**config.mk**
```make
export PLATFORM = ihp-sg13g2
export DESIGN_NAME = packet_deserializer
export DESIGN_NICKNAME = d
export VERILOG_FILES = /design/src/rtl/bpsk_pkg.sv /design/src/rtl/sync_detector.sv /design/src/rtl/packet_deserializer.sv
export SDC_FILE = /design/constraint.sdc
export NUM_CORES = 1
export LEC_CHECK = 0
export BUFFER_PORTS_ARGS = -buffer_cell sg13g2_buf_2
export CORE_ASPECT_RATIO = 1.5
export CORE_MARGIN = 35
export CORE_UTILIZATION = 39
export CTS_CLUSTER_SIZE = 8
export DETAILED_ROUTE_END_ITERATION = 8
export PLACE_DENSITY_LB_ADDON = 0.3
export REMOVE_ABC_BUFFERS = 1
export SYNTH_ARGS = -nofsm -noshare
export SYNTH_HDL_FRONTEND = slang
export SYNTH_SLANG_ARGS = --single-unit
```
**constraint.sdc**
```tcl
create_clock -name clock -period 3.3 [get_ports clock]
set_clock_uncertainty 0.2 [all_clocks]
set_input_delay 0.66 -clock clock [delete_from_list [all_inputs] [get_ports clock]]
set_output_delay 0.66 -clock clock [all_outputs]
set_load 0.005 [all_outputs]
```
**src/rtl/bpsk_pkg.sv**
```systemverilog
// Framing constants and receiver state type shared by the BPSK packet serializer and deserializer.
package bpsk_pkg;

  localparam int unsigned PACKET_SIZE = 184;
  localparam int unsigned SYNC_WIDTH  = 16;
  localparam logic [SYNC_WIDTH-1:0] SYNC_WORD = 16'h7E7E;
  localparam int unsigned BIT_CNT_W   = $clog2(PACKET_SIZE + 1);

  typedef enum logic {
    HUNT    = 1'b0,
    COLLECT = 1'b1
  } deser_state_t;

endpackage

```
**src/rtl/sync_detector.sv**
```systemverilog
// Serial sync-word hunter: shifts in enabled bits and flags the bit that completes PATTERN.
module sync_detector #(
  parameter int unsigned       WIDTH   = 16,
  parameter logic [WIDTH-1:0]  PATTERN = '0
) (
  input  logic clock,
  input  logic reset_n,
  input  logic clear,
  input  logic enable,
  input  logic bit_in,
  output logic match_c
);

  // The oldest history bit falls out on the matching shift, so WIDTH-1 flops suffice.
  logic [WIDTH-2:0] sr_q;
  logic [WIDTH-2:0] sr_d;
  logic [WIDTH-1:0] shifted_c;

  assign shifted_c = {sr_q, bit_in};
  assign match_c   = enable && (shifted_c == PATTERN);

  // A match empties the history so the next hunt starts from scratch.
  always_comb begin
    sr_d = sr_q;
    if (clear) begin
      sr_d = '0;
    end else if (match_c) begin
      sr_d = '0;
    end else if (enable) begin
      sr_d = shifted_c[WIDTH-2:0];
    end
  end

  always_ff @(posedge clock or negedge reset_n) begin
    if (!reset_n) begin
      sr_q <= '0;
    end else begin
      sr_q <= sr_d;
    end
  end

endmodule

```
**src/rtl/packet_deserializer.sv**
```systemverilog
// Receive-side packet framer: hunts for the sync word, collects a payload MSB-first and
// hands it to the consumer through a holding register with a valid/ack handshake.
module packet_deserializer
  import bpsk_pkg::*;
#(
  parameter int unsigned TIMEOUT_CYCLES = 4096
) (
  input  logic                   clock,
  input  logic                   reset_n,
  input  logic                   bit_in,
  input  logic                   bit_valid,
  input  logic                   clear,
  output logic [PACKET_SIZE-1:0] packet_out,
  output logic                   packet_valid,
  input  logic                   packet_ack,
  output logic                   locked,
  output logic [BIT_CNT_W-1:0]   bit_count,
  output logic                   sync_lost,
  output logic                   overrun
);

  localparam int unsigned IDLE_W = $clog2(TIMEOUT_CYCLES);
  localparam logic [IDLE_W-1:0]    IDLE_LAST = IDLE_W'(TIMEOUT_CYCLES - 1);
  localparam logic [BIT_CNT_W-1:0] CNT_LAST  = BIT_CNT_W'(PACKET_SIZE - 1);

  deser_state_t           state_q, state_d;
  logic [PACKET_SIZE-2:0] data_sr_q, data_sr_d;
  logic [BIT_CNT_W-1:0]   bit_count_q, bit_count_d;
  logic [IDLE_W-1:0]      idle_cnt_q, idle_cnt_d;
  logic [PACKET_SIZE-1:0] pkt_q, pkt_d;
  logic                   pkt_valid_q, pkt_valid_d;
  logic                   sync_lost_q, sync_lost_d;
  logic                   overrun_q, overrun_d;

  logic                   sync_en_c;
  logic                   sync_match_c;
  logic [PACKET_SIZE-1:0] new_pkt_c;

  assign sync_en_c = (state_q == HUNT) && bit_valid && !clear;
  assign new_pkt_c = {data_sr_q, bit_in};

  sync_detector #(
    .WIDTH   (SYNC_WIDTH),
    .PATTERN (SYNC_WORD)
  ) u_sync_detector (
    .clock   (clock),
    .reset_n (reset_n),
    .clear   (clear),
    .enable  (sync_en_c),
    .bit_in  (bit_in),
    .match_c (sync_match_c)
  );

  // Next-state: framing FSM, payload shifter, idle timeout and holding-register handshake.
  always_comb begin
    state_d     = state_q;
    data_sr_d   = data_sr_q;
    bit_count_d = bit_count_q;
    idle_cnt_d  = idle_cnt_q;
    pkt_d       = pkt_q;
    pkt_valid_d = pkt_valid_q;
    sync_lost_d = 1'b0;
    overrun_d   = 1'b0;

    if (pkt_valid_q && packet_ack) begin
      pkt_valid_d = 1'b0;
    end

    if (clear) begin
      state_d     = HUNT;
      data_sr_d   = '0;
      bit_count_d = '0;
      idle_cnt_d  = '0;
    end else begin
      case (state_q)
        HUNT: begin
          if (sync_match_c) begin
            state_d     = COLLECT;
            bit_count_d = '0;
            idle_cnt_d  = '0;
          end
        end
        COLLECT: begin
          if (bit_valid) begin
            idle_cnt_d = '0;
            if (bit_count_q == CNT_LAST) begin
              state_d     = HUNT;
              bit_count_d = '0;
              data_sr_d   = '0;
              // A same-cycle ack frees the holding register for the new packet.
              if (!pkt_valid_q || packet_ack) begin
                pkt_d       = new_pkt_c;
                pkt_valid_d = 1'b1;
              end else begin
                overrun_d = 1'b1;
              end
            end else begin
              data_sr_d   = new_pkt_c[PACKET_SIZE-2:0];
              bit_count_d = bit_count_q + BIT_CNT_W'(1);
            end
          end else if (idle_cnt_q == IDLE_LAST) begin
            state_d     = HUNT;
            bit_count_d = '0;
            data_sr_d   = '0;
            idle_cnt_d  = '0;
            sync_lost_d = 1'b1;
          end else begin
            idle_cnt_d = idle_cnt_q + IDLE_W'(1);
          end
        end
        default: begin
          state_d = HUNT;
        end
      endcase
    end
  end

  always_ff @(posedge clock or negedge reset_n) begin
    if (!reset_n) begin
      state_q     <= HUNT;
      data_sr_q   <= '0;
      bit_count_q <= '0;
      idle_cnt_q  <= '0;
      pkt_q       <= '0;
      pkt_valid_q <= 1'b0;
      sync_lost_q <= 1'b0;
      overrun_q   <= 1'b0;
    end else begin
      state_q     <= state_d;
      data_sr_q   <= data_sr_d;
      bit_count_q <= bit_count_d;
      idle_cnt_q  <= idle_cnt_d;
      pkt_q       <= pkt_d;
      pkt_valid_q <= pkt_valid_d;
      sync_lost_q <= sync_lost_d;
      overrun_q   <= overrun_d;
    end
  end

  assign packet_out   = pkt_q;
  assign packet_valid = pkt_valid_q;
  assign locked       = (state_q == COLLECT);
  assign bit_count    = bit_count_q;
  assign sync_lost    = sync_lost_q;
  assign overrun      = overrun_q;

endmodule
```
Word level (Yosys, flattened, before mapping)
Index checks and enable logic that the tools add are counted.
Word-level totals
  register bits after elaboration: 406
  bits in latches: 0
  RAM bits: 0
  memory bits (read-only): 0
  input bits: 6
  output and inout port bits: 196
  logic and storage cells: 71
  memories: 0
Cells by class
  add/subtract/negate cells: 2
  $mul: 0
  divide/modulo/power cells: 0
  $lt $le $gt $ge: 0
  eq/ne operators: 5
  shifts and indexed selects: 0
  mux-type cells: 40
  bitwise logic cells: 2
  reduce and logical (&&, ||, !) cells: 13
Operators with widths (number)
  183-bit 2-to-1 mux: 5
  12-bit 2-to-1 mux: 4
  15-bit 2-to-1 mux: 3
  8-bit 2-to-1 mux: 5
  12-bit case mux with 2 select lines: 1
  1-bit 2-to-1 mux: 20
  16-bit by 15-bit == test with 1-bit output (second input constant): 1
  8-bit case mux with 2 select lines: 1
  12-bit by 1-bit adder with 12-bit output (second input constant): 1
  12-bit == test (second input constant): 1
  8-bit by 1-bit adder with 8-bit output (second input constant): 1
  8-bit == test (second input constant): 1
  3-bit nonzero test: 2
  5-bit AND reduction: 1
  1-bit logical AND: 4
  4-bit by 3-bit inequality test with 1-bit output (second input constant): 1
  2-bit AND reduction: 2
  3-bit inequality test (second input constant): 1
  1-bit logical NOT: 2
  1-bit inverter: 2
  1-bit case mux with 2 select lines: 1
  2-bit nonzero test: 1
  1-bit logical OR: 1

Depth between registers and ports, before layout
Gate-level depths: netlist of run 1.
  depth after elaboration: 7
  depth in mapped cells: 9
  mapped depth without buffers: 5

Modules after synthesis
Synthesis of run 1 repeated with hierarchy kept, for this count alone.
Unflattened totals
  cell total of the unflattened synthesis: 1198
  area total of the unflattened synthesis: 29074.2 µm²
Modules (own cells, without submodules)
  packet_deserializer: instances 1, cells an instance 1125, area an instance 27831.4 µm², seq. area each 19154.6 µm²
  sync_detector: instances 1, cells an instance 73, area an instance 1242.9 µm², seq. area each 734.8 µm²

Least setup slack after synthesis of run 1
No wires, ideal clock.
  kind: input to register
  start: input clear
  end: register pkt_q[100] (netlist: packet_out[100])
  arrival: 1.552 ns
  slack: 1.431 ns
  stages: 9
  buffers on the path: 4
  path through: buf_4 > nor2b_2 > and2_2 > nand3_1 > nand2b_1 > buf_4 > buf_16 > buf_16 > mux2_1
On the way
  word-level cells in the longest chain between the ends: 2
RTL lines
  start, declared: RTL line packet_deserializer.sv:12  | input logic clear,
  1-bit inverter (no line)
  5-bit AND reduction (no line)
  end signal, assigned: RTL line packet_deserializer.sv:133  | pkt_q <= pkt_d;
  end, declared: RTL line packet_deserializer.sv:30  | logic [PACKET_SIZE-1:0] pkt_q, pkt_d;
Every way passes these cells.
A chain may end at the register's enable or synchronous reset.

Worst setup path after layout of run 1
  start: input clear
  end: register data_sr_q[51]
On the way
  word-level cells in the longest chain between the ends: 2
RTL lines
  3-bit nonzero test (no line) / 2-bit nonzero test (equally long branches)
  2-bit AND reduction (no line)
  end signal, assigned: RTL line packet_deserializer.sv:130  | data_sr_q <= data_sr_d;
  end, declared: RTL line packet_deserializer.sv:27  | logic [PACKET_SIZE-2:0] data_sr_q, data_sr_d;
Several ways; a longest one is shown, not always the timed one.

==> results of run 1 <==
## layout make-up
cell class	count	area [µm²]
Inverter	200	1090
Clock inverter	1	7.26
Multi-Input combinational cell	533	6910
Fill cell	4151	40200
Sequential cell	406	19900
Timing Repair Buffer	387	3310
Clock buffer	65	2950
## cells in the mapped netlist, drive strengths merged, types with 2 or more instances
cell | count | area, µm²
a21oi | 35 | 318
nor3 | 2 | 18.1
nand2 | 27 | 203
inv | 200 | 1090
nand3 | 29 | 263
or3 | 2 | 25.4
and4 | 3 | 43.5
nand2b | 10 | 90.7
mux2 | 185 | 3360
nand4 | 9 | 98.0
o21ai | 12 | 109
a22oi | 187 | 2030
or2 | 3 | 27.2
buf | 83 | 1500
dfrbpq | 406 | 19900
nor2b | 5 | 49.0
nor2 | 7 | 50.8
nor4 | 2 | 32.7
and2 | 2 | 20.0
a21o | 9 | 114
## state kept, by name, indices dropped and copies added, names as in the netlist
register,cells
packet_valid,1
data_sr_q,183
locked,1
overrun,1
idle_cnt_q,12
bit_count,8
sync_lost,1
packet_out,184
u_sync_detector.sr_q,15
## cell families (layout without fill, tap and decap cells)
family | Yosys count | count (layout) | synth area share [%]
buffers and inverters | 283 | 653 | 8.80
XOR/XNOR | 1 | 1 | 0.0494
AND/OR/NAND/NOR | 104 | 104 | 3.27
multiplexers | 185 | 185 | 11.4
flip-flops | 406 | 406 | 67.7
AO/OA/AOI/OAI | 243 | 243 | 8.75
## worst paths after layout
check | startpoint | to | slack [ns] | cells after the start
setup reg to reg | locked | data_sr_q[51] | 1.34 | 10
min in group asynchronous | reset_n | packet_out[72] | 0.58 | 2
setup / recovery | clear | data_sr_q[51] | 1.22 | 9
hold reg to reg | u_sync_detector.sr_q[14] | u_sync_detector.sr_q[14] | 0.1 | 2
max in group asynchronous | reset_n | data_sr_q[3] | 1.52 | 5
hold / removal | u_sync_detector.sr_q[14] | u_sync_detector.sr_q[14] | 0.1 | 2
## routing by layer
metal   GRT usage (%)  wire length [µm]  part of all wire (%)
Metal3           10.8             28200                    52
Metal5              0                14                 0.026
Metal4              0               622                   1.2
Metal2           12.6             25100                    47
## worst min-delay path, stage by stage (launching register included)
cell and delay, ns:
dfrbpq_1 0.18, nand2_1 0.03, a21oi_1 0.05
## report_power, final
group / total [mW] / switching, mW / internal, mW
registers: 6.67 / 0.00212 / 6.67
logic: 0.130 / 0.102 / 0.0280
clock network: 4.27 / 1.41 / 2.86
==> impl_metrics.csv, run 1 <==
group,metric,value,unit
outcome,outcome,"completed",
setup_path,critPathKind,"primary input to flop",
drt,via_per_inst,6.31,
final_layout,stdcell_count,1592,
setup_path,path_cells,"buf_2 > buf_1 > nor3_1 > buf_8 > buf_4 > buf_2 > buf_1 > a22oi_1 > inv_1",
final_layout,nNetsFinal,1594,
die,start_util,39.5,%
placement,gp_congestion,0.537,
final_layout,drive_above_1_share,18.5,%
timing,rsz0062_at_grt,"false",
setup_path,cp.required,3.27,ns
timing,post-route-min-period,2.08,ns
drt,num_vias,10000,
timing,fin_ws,1.22,ns
timing,relSlewSlack,80.2,%
clock_tree,ctsRootBufferMaster,"buf_16",
global_route,antenna_found_initial,0,
clock_tree,ctsHtreeMaxLevel,3,
synth,synth_ff_type,"dfrbpq_1",
setup_path,crit_path_start_kind,"primary input",
drt,drc,0,
placement,place_area,0.0312,mm²
clock_tree,postCtsResizedCells,0,
clock_tree,cts.sinks,406,
timing,final-hold-violation-count,0,
global_route,grt_max_degree,9,
die,dieWidth,294,µm
global_route,grt_pass1_vias,11000,
placement,dp_hpwl,41500,µm
global_route,grt_use_total,5.83,%
setup_path,critPathBufInv,7,
pwr,p_leak,2760,nW
placement,dp_slack,0.841,ns
synth,syn_inst,1222,
placement,placed_cells,1526,
synth,syn_area_per_cell,24.0,µm²
hold_path,holdCritPathClass,"flop to flop",
die,taps,0,
clock_tree,ctsHoldBuffers,0,
synth,ys_seq_area_share,67.7,%
global_route,grt_pass1_wl,80900,µm
die,core-area,0.0744,mm²
final_layout,finalInstanceArea,0.0342,mm²
synth,ys_ff_latch,406,
final_layout,insertedDiodeCount,0,
die,die_h,406,µm
timing,worstMarginPinSlew,0.497,ns
final_layout,area_growth,16.2,%
clock_tree,cts_buffer_depth,3,
setup_path,slowest_stage,"nor3_1",
timing,period_share,63.1,%
timing,holdWs,0.0971,ns
setup_path,cp-end-kind,"flop",
clock_tree,cts_setup_buffers,0,
global_route,overflow,0,
synth,syn-cell-area,0.0294,mm²
synth,ys_types,32,
timing,drv_fanout,0,
clock_tree,insertion_delay,0.29,ns
timing,fin_setup_tns,0,ns
die,io_pins,202,
placement,portBuffers,201,
setup_path,max_stage_delay,0.44,ns
setup_path,crit_family,"buffers and inverters",
timing,drv_slew,0,
setup_path,critPathArrivalTime,2.05,ns
timing,max_freq,481,MHz
clock_tree,cts_tree,"built",
final_layout,final_cell_mix,"dfrbpq_1 (406), buf_2 (213), inv_1 (200), a22oi_1 (187), mux2_1 (185)",
drt,drtAntennaViolNets,0,
pwr,p_per_area,324,mW/mm²
final_layout,mostFrequentLayoutCell,"dfrbpq_1",
setup_path,cp_max_fo,8,
job,drv_cap,0,
clock_tree,cts_buffers,60,
drt,drt-initial-drc-count,395,
clock_tree,path_clk_slew,0.02,ns
synth,synth.yosys.warnings,1,
timing,final-setup-viol-count,0,
drt,routed_wl,54000,µm
final_layout,fin_util,45.9,%
drt,first_pass_iters,6,
pwr,ir_drop,3.94,mV
pwr,power.total,11.1,mW
die,die-area,0.119,mm²
drt,wl_per_cell,33.9,µm
die,num_rows,88,
Note: power is estimated with default switching activity, not from simulation.
==> run 2: changes to the inputs <==
- clock period: 3.3 -> 1.8 ns (I/O delays scaled with it)
==> impl_metrics.csv, run 2 (synthesis results as in run 1) <==
group,metric,value,unit
setup_path,r2r-end,"packet_out[148]",
timing,final-hold-violation-count,0,
setup_path,critPathKind,"flop to flop",
timing,rsz0062_at_grt,"false",
drt,routed_wl,54700,µm
clock_tree,ctsRootBufferMaster,"buf_16",
setup_path,crit_path_start_kind,"flop",
final_layout,largest_register_ffs,184,
setup_path,max_stage_delay,0.28,ns
timing,final-setup-viol-count,0,
hold_path,holdCritPathClass,"flop to flop",
pwr,p_leak,2730,nW
die,dieWidth,294,µm
die,die_h,406,µm
global_route,overflow,0,
clock_tree,cts_buffers,60,
clock_tree,cts_buffer_depth,3,
outcome,outcome,"completed",
drt,wl_per_cell,33.8,µm
setup_path,critPathArrivalTime,1.62,ns
setup_path,path_cells,"and4_2 > nand3_1 > nand2b_1 > buf_4 > buf_8 > buf_2 > mux2_1",
timing,relSlewSlack,85.9,%
timing,max_freq,601,MHz
job,drv_cap,0,
drt,num_vias,10100,
die,io_pins,202,
global_route,grt_pass1_vias,11100,
placement,portBuffers,201,
setup_path,cp.required,1.76,ns
die,taps,0,
final_layout,drive_above_1_share,21.7,%
pwr,ir_drop,7.21,mV
clock_tree,insertion_delay,0.28,ns
clock_tree,postCtsResizedCells,0,
hold_path,hold_start,"u_sync_detector.sr_q[6]",
setup_path,timing.rr.start,"bit_count[1]",
setup_path,slowest_stage,"and4_2",
timing,period_share,92.5,%
final_layout,insertedDiodeCount,0,
drt,via_per_inst,6.23,
hold_path,hold_end,"u_sync_detector.sr_q[6]",
global_route,grt_use_total,5.93,%
drt,drtAntennaViolNets,0,
placement,dp_hpwl,42600,µm
clock_tree,cts.sinks,406,
die,start_util,39.5,%
drt,first_pass_iters,4,
clock_tree,ctsHtreeMaxLevel,3,
drt,dr_wl_metal3,28000,µm
timing,fin_ws,0.135,ns
setup_path,cp-end-kind,"flop",
final_layout,mostFrequentLayoutCell,"dfrbpq_1",
drt,drc,0,
setup_path,cp_max_fo,8,
timing,worstMarginPinSlew,0.354,ns
drt,wl_metal2,26300,µm
final_layout,n_fill_cell,4129,
clock_tree,cts_setup_buffers,0,
clock_tree,ctsHoldBuffers,0,
timing,drv_fanout,0,
die,num_rows,88,
hold_path,hold-path-cell-count,2,
final_layout,nNetsFinal,1620,
drt,highest_layer,"Metal4",
placement,gp_congestion,0.533,
timing,post-route-min-period,1.66,ns
drt,route.metal4.wl,415,µm
pwr,p_per_area,586,mW/mm²
die,core-area,0.0744,mm²
timing,fin_setup_tns,0,ns
final_layout,area_growth,18.0,%
placement,dp_slack,0.00853,ns
global_route,grt_pass1_wl,82700,µm
setup_path,reg2reg_depth,7,
global_route,antenna_found_initial,0,
die,die-area,0.119,mm²
clock_tree,path_clk_slew,0.02,ns
global_route,grt_max_degree,9,
drt,drt-initial-drc-count,386,
final_layout,final_cell_mix,"dfrbpq_1 (406), buf_2 (245), inv_1 (200), a22oi_1 (187), mux2_1 (185)",
setup_path,r2r_setup_slack,0.14,ns
timing,drv_slew,0,
clock_tree,cts_tree,"built",
==> run 2: worst max-delay path: cells and delay by family, from the launching register on <==
family	cells	cell delay, ns
simple gates	3	0.55
buf+inv	3	0.38
flops	1	0.25
mux	1	0.16
==> run 2: worst max path at each step <==
stage / depth (start not counted) / end / slack, ns / from
6_report: 7 / packet_out[148] / 0.14 / bit_count[1]
5_1_grt: 10 / data_sr_q[54] / 0.009 / locked
4_1_cts: 8 / data_sr_q[142] / 0.09 / idle_cnt_q[4]
3_5_place_dp: 11 / data_sr_q[32] / 0.009 / clear
3_3_place_gp: 8 / data_sr_q[98] / 0.1 / idle_cnt_q[4]
2_1_floorplan: 4 / data_sr_q[0] / -4.62 / bit_valid
==> run 2: layout make-up <==
type                       count  area (µm²)  share of cell area (%)
timing repair buffer         413        3830                    11.0
multi-input combinational    533        6920                    20.0
inverter                     200        1090                    3.14
sequential                   406       19900                    57.3
clock buffer                  65        2950                    8.50
clock inverter                 1        7.26                  0.0209
==> run 2: where the power goes <==
group          internal (mW)  switching, mW
registers               12.2        0.00375
logic                 0.0747          0.192
clock network           5.24           2.58
==> run 2: metal layers <==
metal | up-vias | GRT usage [%]
Metal2 | 4648 | 12.9
Metal5 | - | 0
Metal4 | 0 | 0
Metal3 | 79 | 11.0
Metal1 | 5350 | -
==> run 2: per-stage QoR <==
| stage | total power [mW] | util, % | cells | cell area [µm²] | hold slack [ns] |
|---|---|---|---|---|---|
| global placement | 12.6 | 42.6 | 1551 | 31700 | 0.0866 |
| global route | 20.7 | 46.6 | 1618 | 34700 | 0.0524 |
| CTS | 20.4 | 46.6 | 1618 | 34700 | 0.0559 |
| detailed placement | 12.6 | 42.6 | 1552 | 31700 | 0.0874 |
| floorplan | 12.4 | - | 1139 | 27900 | 0.0664 |
| finish | 20.3 | 46.6 | 1618 | 34700 | 0.0930 |
==> run 3: changes to the inputs <==
- clock period: 1.8 -> 1.3 ns (I/O delays scaled with it)
==> impl_metrics.csv, run 3 (synthesis results as in run 1) <==
group,metric,value,unit
outcome,outcome,"complete, but fails checks",
outcome,violations,"negative setup slack",
placement,portBuffers,201,
timing,fin_ws,-0.205,ns
final_layout,insertedDiodeCount,0,
setup_path,cp-end-kind,"flop",
setup_path,critPathArrivalTime,1.47,ns
placement,dp_hpwl,42900,µm
clock_tree,ctsHtreeMaxLevel,3,
drt,wl_per_cell,33.0,µm
clock_tree,insertion_delay,0.28,ns
final_layout,mostFrequentLayoutCell,"dfrbpq_1",
clock_tree,ctsRootBufferMaster,"buf_16",
pwr,p_leak,2620,nW
timing,relSlewSlack,91.0,%
global_route,grt_use_total,6.11,%
setup_path,crit_path_start_kind,"flop",
clock_tree,ctsHoldBuffers,0,
clock_tree,cts_buffer_depth,3,
final_layout,stdcell_count,1722,
clock_tree,cts_tree,"built",
drt,drt-initial-drc-count,394,
die,io_pins,202,
pwr,p_per_area,743,mW/mm²
drt,via_per_inst,6.10,
setup_path,r2r_setup_slack,-0.21,ns
timing,rsz0062_at_grt,"true",
die,dieWidth,294,µm
timing,fin_setup_tns,-50.07,ns
die,num_rows,88,
die,die_h,406,µm
global_route,grt_pass1_wl,84800,µm
drt,num_vias,10500,
job,drv_cap,0,
clock_tree,cts_buffers,60,
die,core-area,0.0744,mm²
pwr,p_switching,3.92,mW
clock_tree,path_clk_slew,0.03,ns
final_layout,area_growth,30.4,%
pwr,intPower,24.5,mW
pwr,power_frac_clock,38.2,%
setup_path,critical_path.startpoint,"bit_count[7]",
pwr,ir_drop,10.8,mV
placement,gp_congestion,0.538,
die,start_util,39.5,%
setup_path,critPathKind,"flop to flop",
global_route,antenna_found_initial,0,
placement,placed_cells,1620,
timing,period_share,116,%
global_route,grt_pass1_vias,11400,
hold_path,holdCritPathClass,"primary input to flop",
drt,first_pass_iters,4,
clock_tree,cts.sinks,406,
setup_path,cp_max_fo,4,
placement,dp_slack,-0.428,ns
drt,routed_wl,56800,µm
setup_path,timing.rr.start,"bit_count[7]",
final_layout,final_cell_mix,"dfrbpq_1 (403), buf_2 (255), inv_1 (198), a22oi_1 (187), mux2_1 (185)",
final_layout,drive_above_1_share,27.5,%
pwr,seqPwrFrac,59.5,%
timing,final-hold-violation-count,0,
drt,drc,0,
global_route,overflow,0,
timing,final-setup-viol-count,375,
final_layout,largest_register_ffs,184,
timing,max_freq,664,MHz
setup_path,cp.required,1.26,ns
timing,post-route-min-period,1.51,ns
hold_path,hold_start,"packet_ack",
timing,drv_slew,0,
timing,worstMarginPinSlew,0.226,ns
pwr,power.total,28.5,mW
global_route,grt_max_degree,9,
final_layout,nNetsFinal,1724,
die,taps,0,
pwr,switching_share,13.8,%
drt,drtAntennaViolNets,0,
timing,drv_fanout,0,
die,die-area,0.119,mm²
pwr,pwr-share-comb,2.3,%
==> run 3: changes by cell type in the layout (fill, tap and decap cells not counted), sizes merged <==
cell and delta:
buf +104
==> run 3: through the flow <==
stage | utilization, % | cell area [µm²] | hold WS (ns)
2_1_floorplan | - | 27900 | 0.0664
3_3_place_gp | 44.2 | 32900 | 0.0883
3_5_place_dp | 44.3 | 33000 | 0.0946
4_1_cts | 51.1 | 38000 | 0.0168
5_1_grt | 51.5 | 38300 | 0.0311
6_report | 51.5 | 38300 | 0.0798
==> run 3: power groups by stage <==
| stage | Clock [mW] | Combinational [mW] | Sequential, mW |
|---|---|---|---|
| CTS | 11.0 | 0.660 | 16.9 |
| detailed placement | 0 | 0.466 | 17.1 |
| finish | 10.9 | 0.665 | 16.9 |
| global route | 11.4 | 0.708 | 16.9 |
| floorplan | 0 | 0.0549 | 17.1 |
| global placement | 0 | 0.458 | 17.1 |
==> run 3: final timing paths <==
check	to	cells past startpoint
worst max-delay path	packet_out[94]	9
worst min-delay path	overrun	4
worst max register to register	packet_out[94]	9
worst min register to register	u_sync_detector.sr_q[14]	2
max in group asynchronous	data_sr_q[22]	4
min in group asynchronous	packet_out[73]	2
==> run 3: metal layers <==
layer   wire (µm)  part of all wire, %  GRT usage (%)  vias up
Metal1          -                    -              -     5583
Metal2      27900                   49           13.5     4863
Metal3      28700                   51           11.1       56
Metal4        174                 0.31              0        0
Metal5          0                    0              0        -
==> run 3: cell type report <==
cell class              count  area (µm²)
fillers                  3849       36100
flip-flops and latches    406       19900
repair buffers            517        7410
multi-input cells         533        6960
clock buffers              65        2950
inverters                 200        1090
clock inverters             1        7.26
==> run 3: what timing repair did <==
| item | in CTS | in global routing |
|---|---|---|
| gates resized for setup | 157 | 40 |
| endpoints found under the hold margin | 0 | 0 |
| setup endpoints to repair | 396 | 402 |
| pin swaps | 167 | 16 |
| setup buffers | 38 | 19 |
==> run 3: worst max-delay path: stages (launching register included) <==
cell      delay [ns]
dfrbpq_2        0.18
inv_2           0.03
nor4_2          0.18
nand3_1         0.13
nand2b_2        0.14
buf_2           0.11
buf_16          0.09
buf_8           0.08
buf_2           0.09
mux2_1          0.14
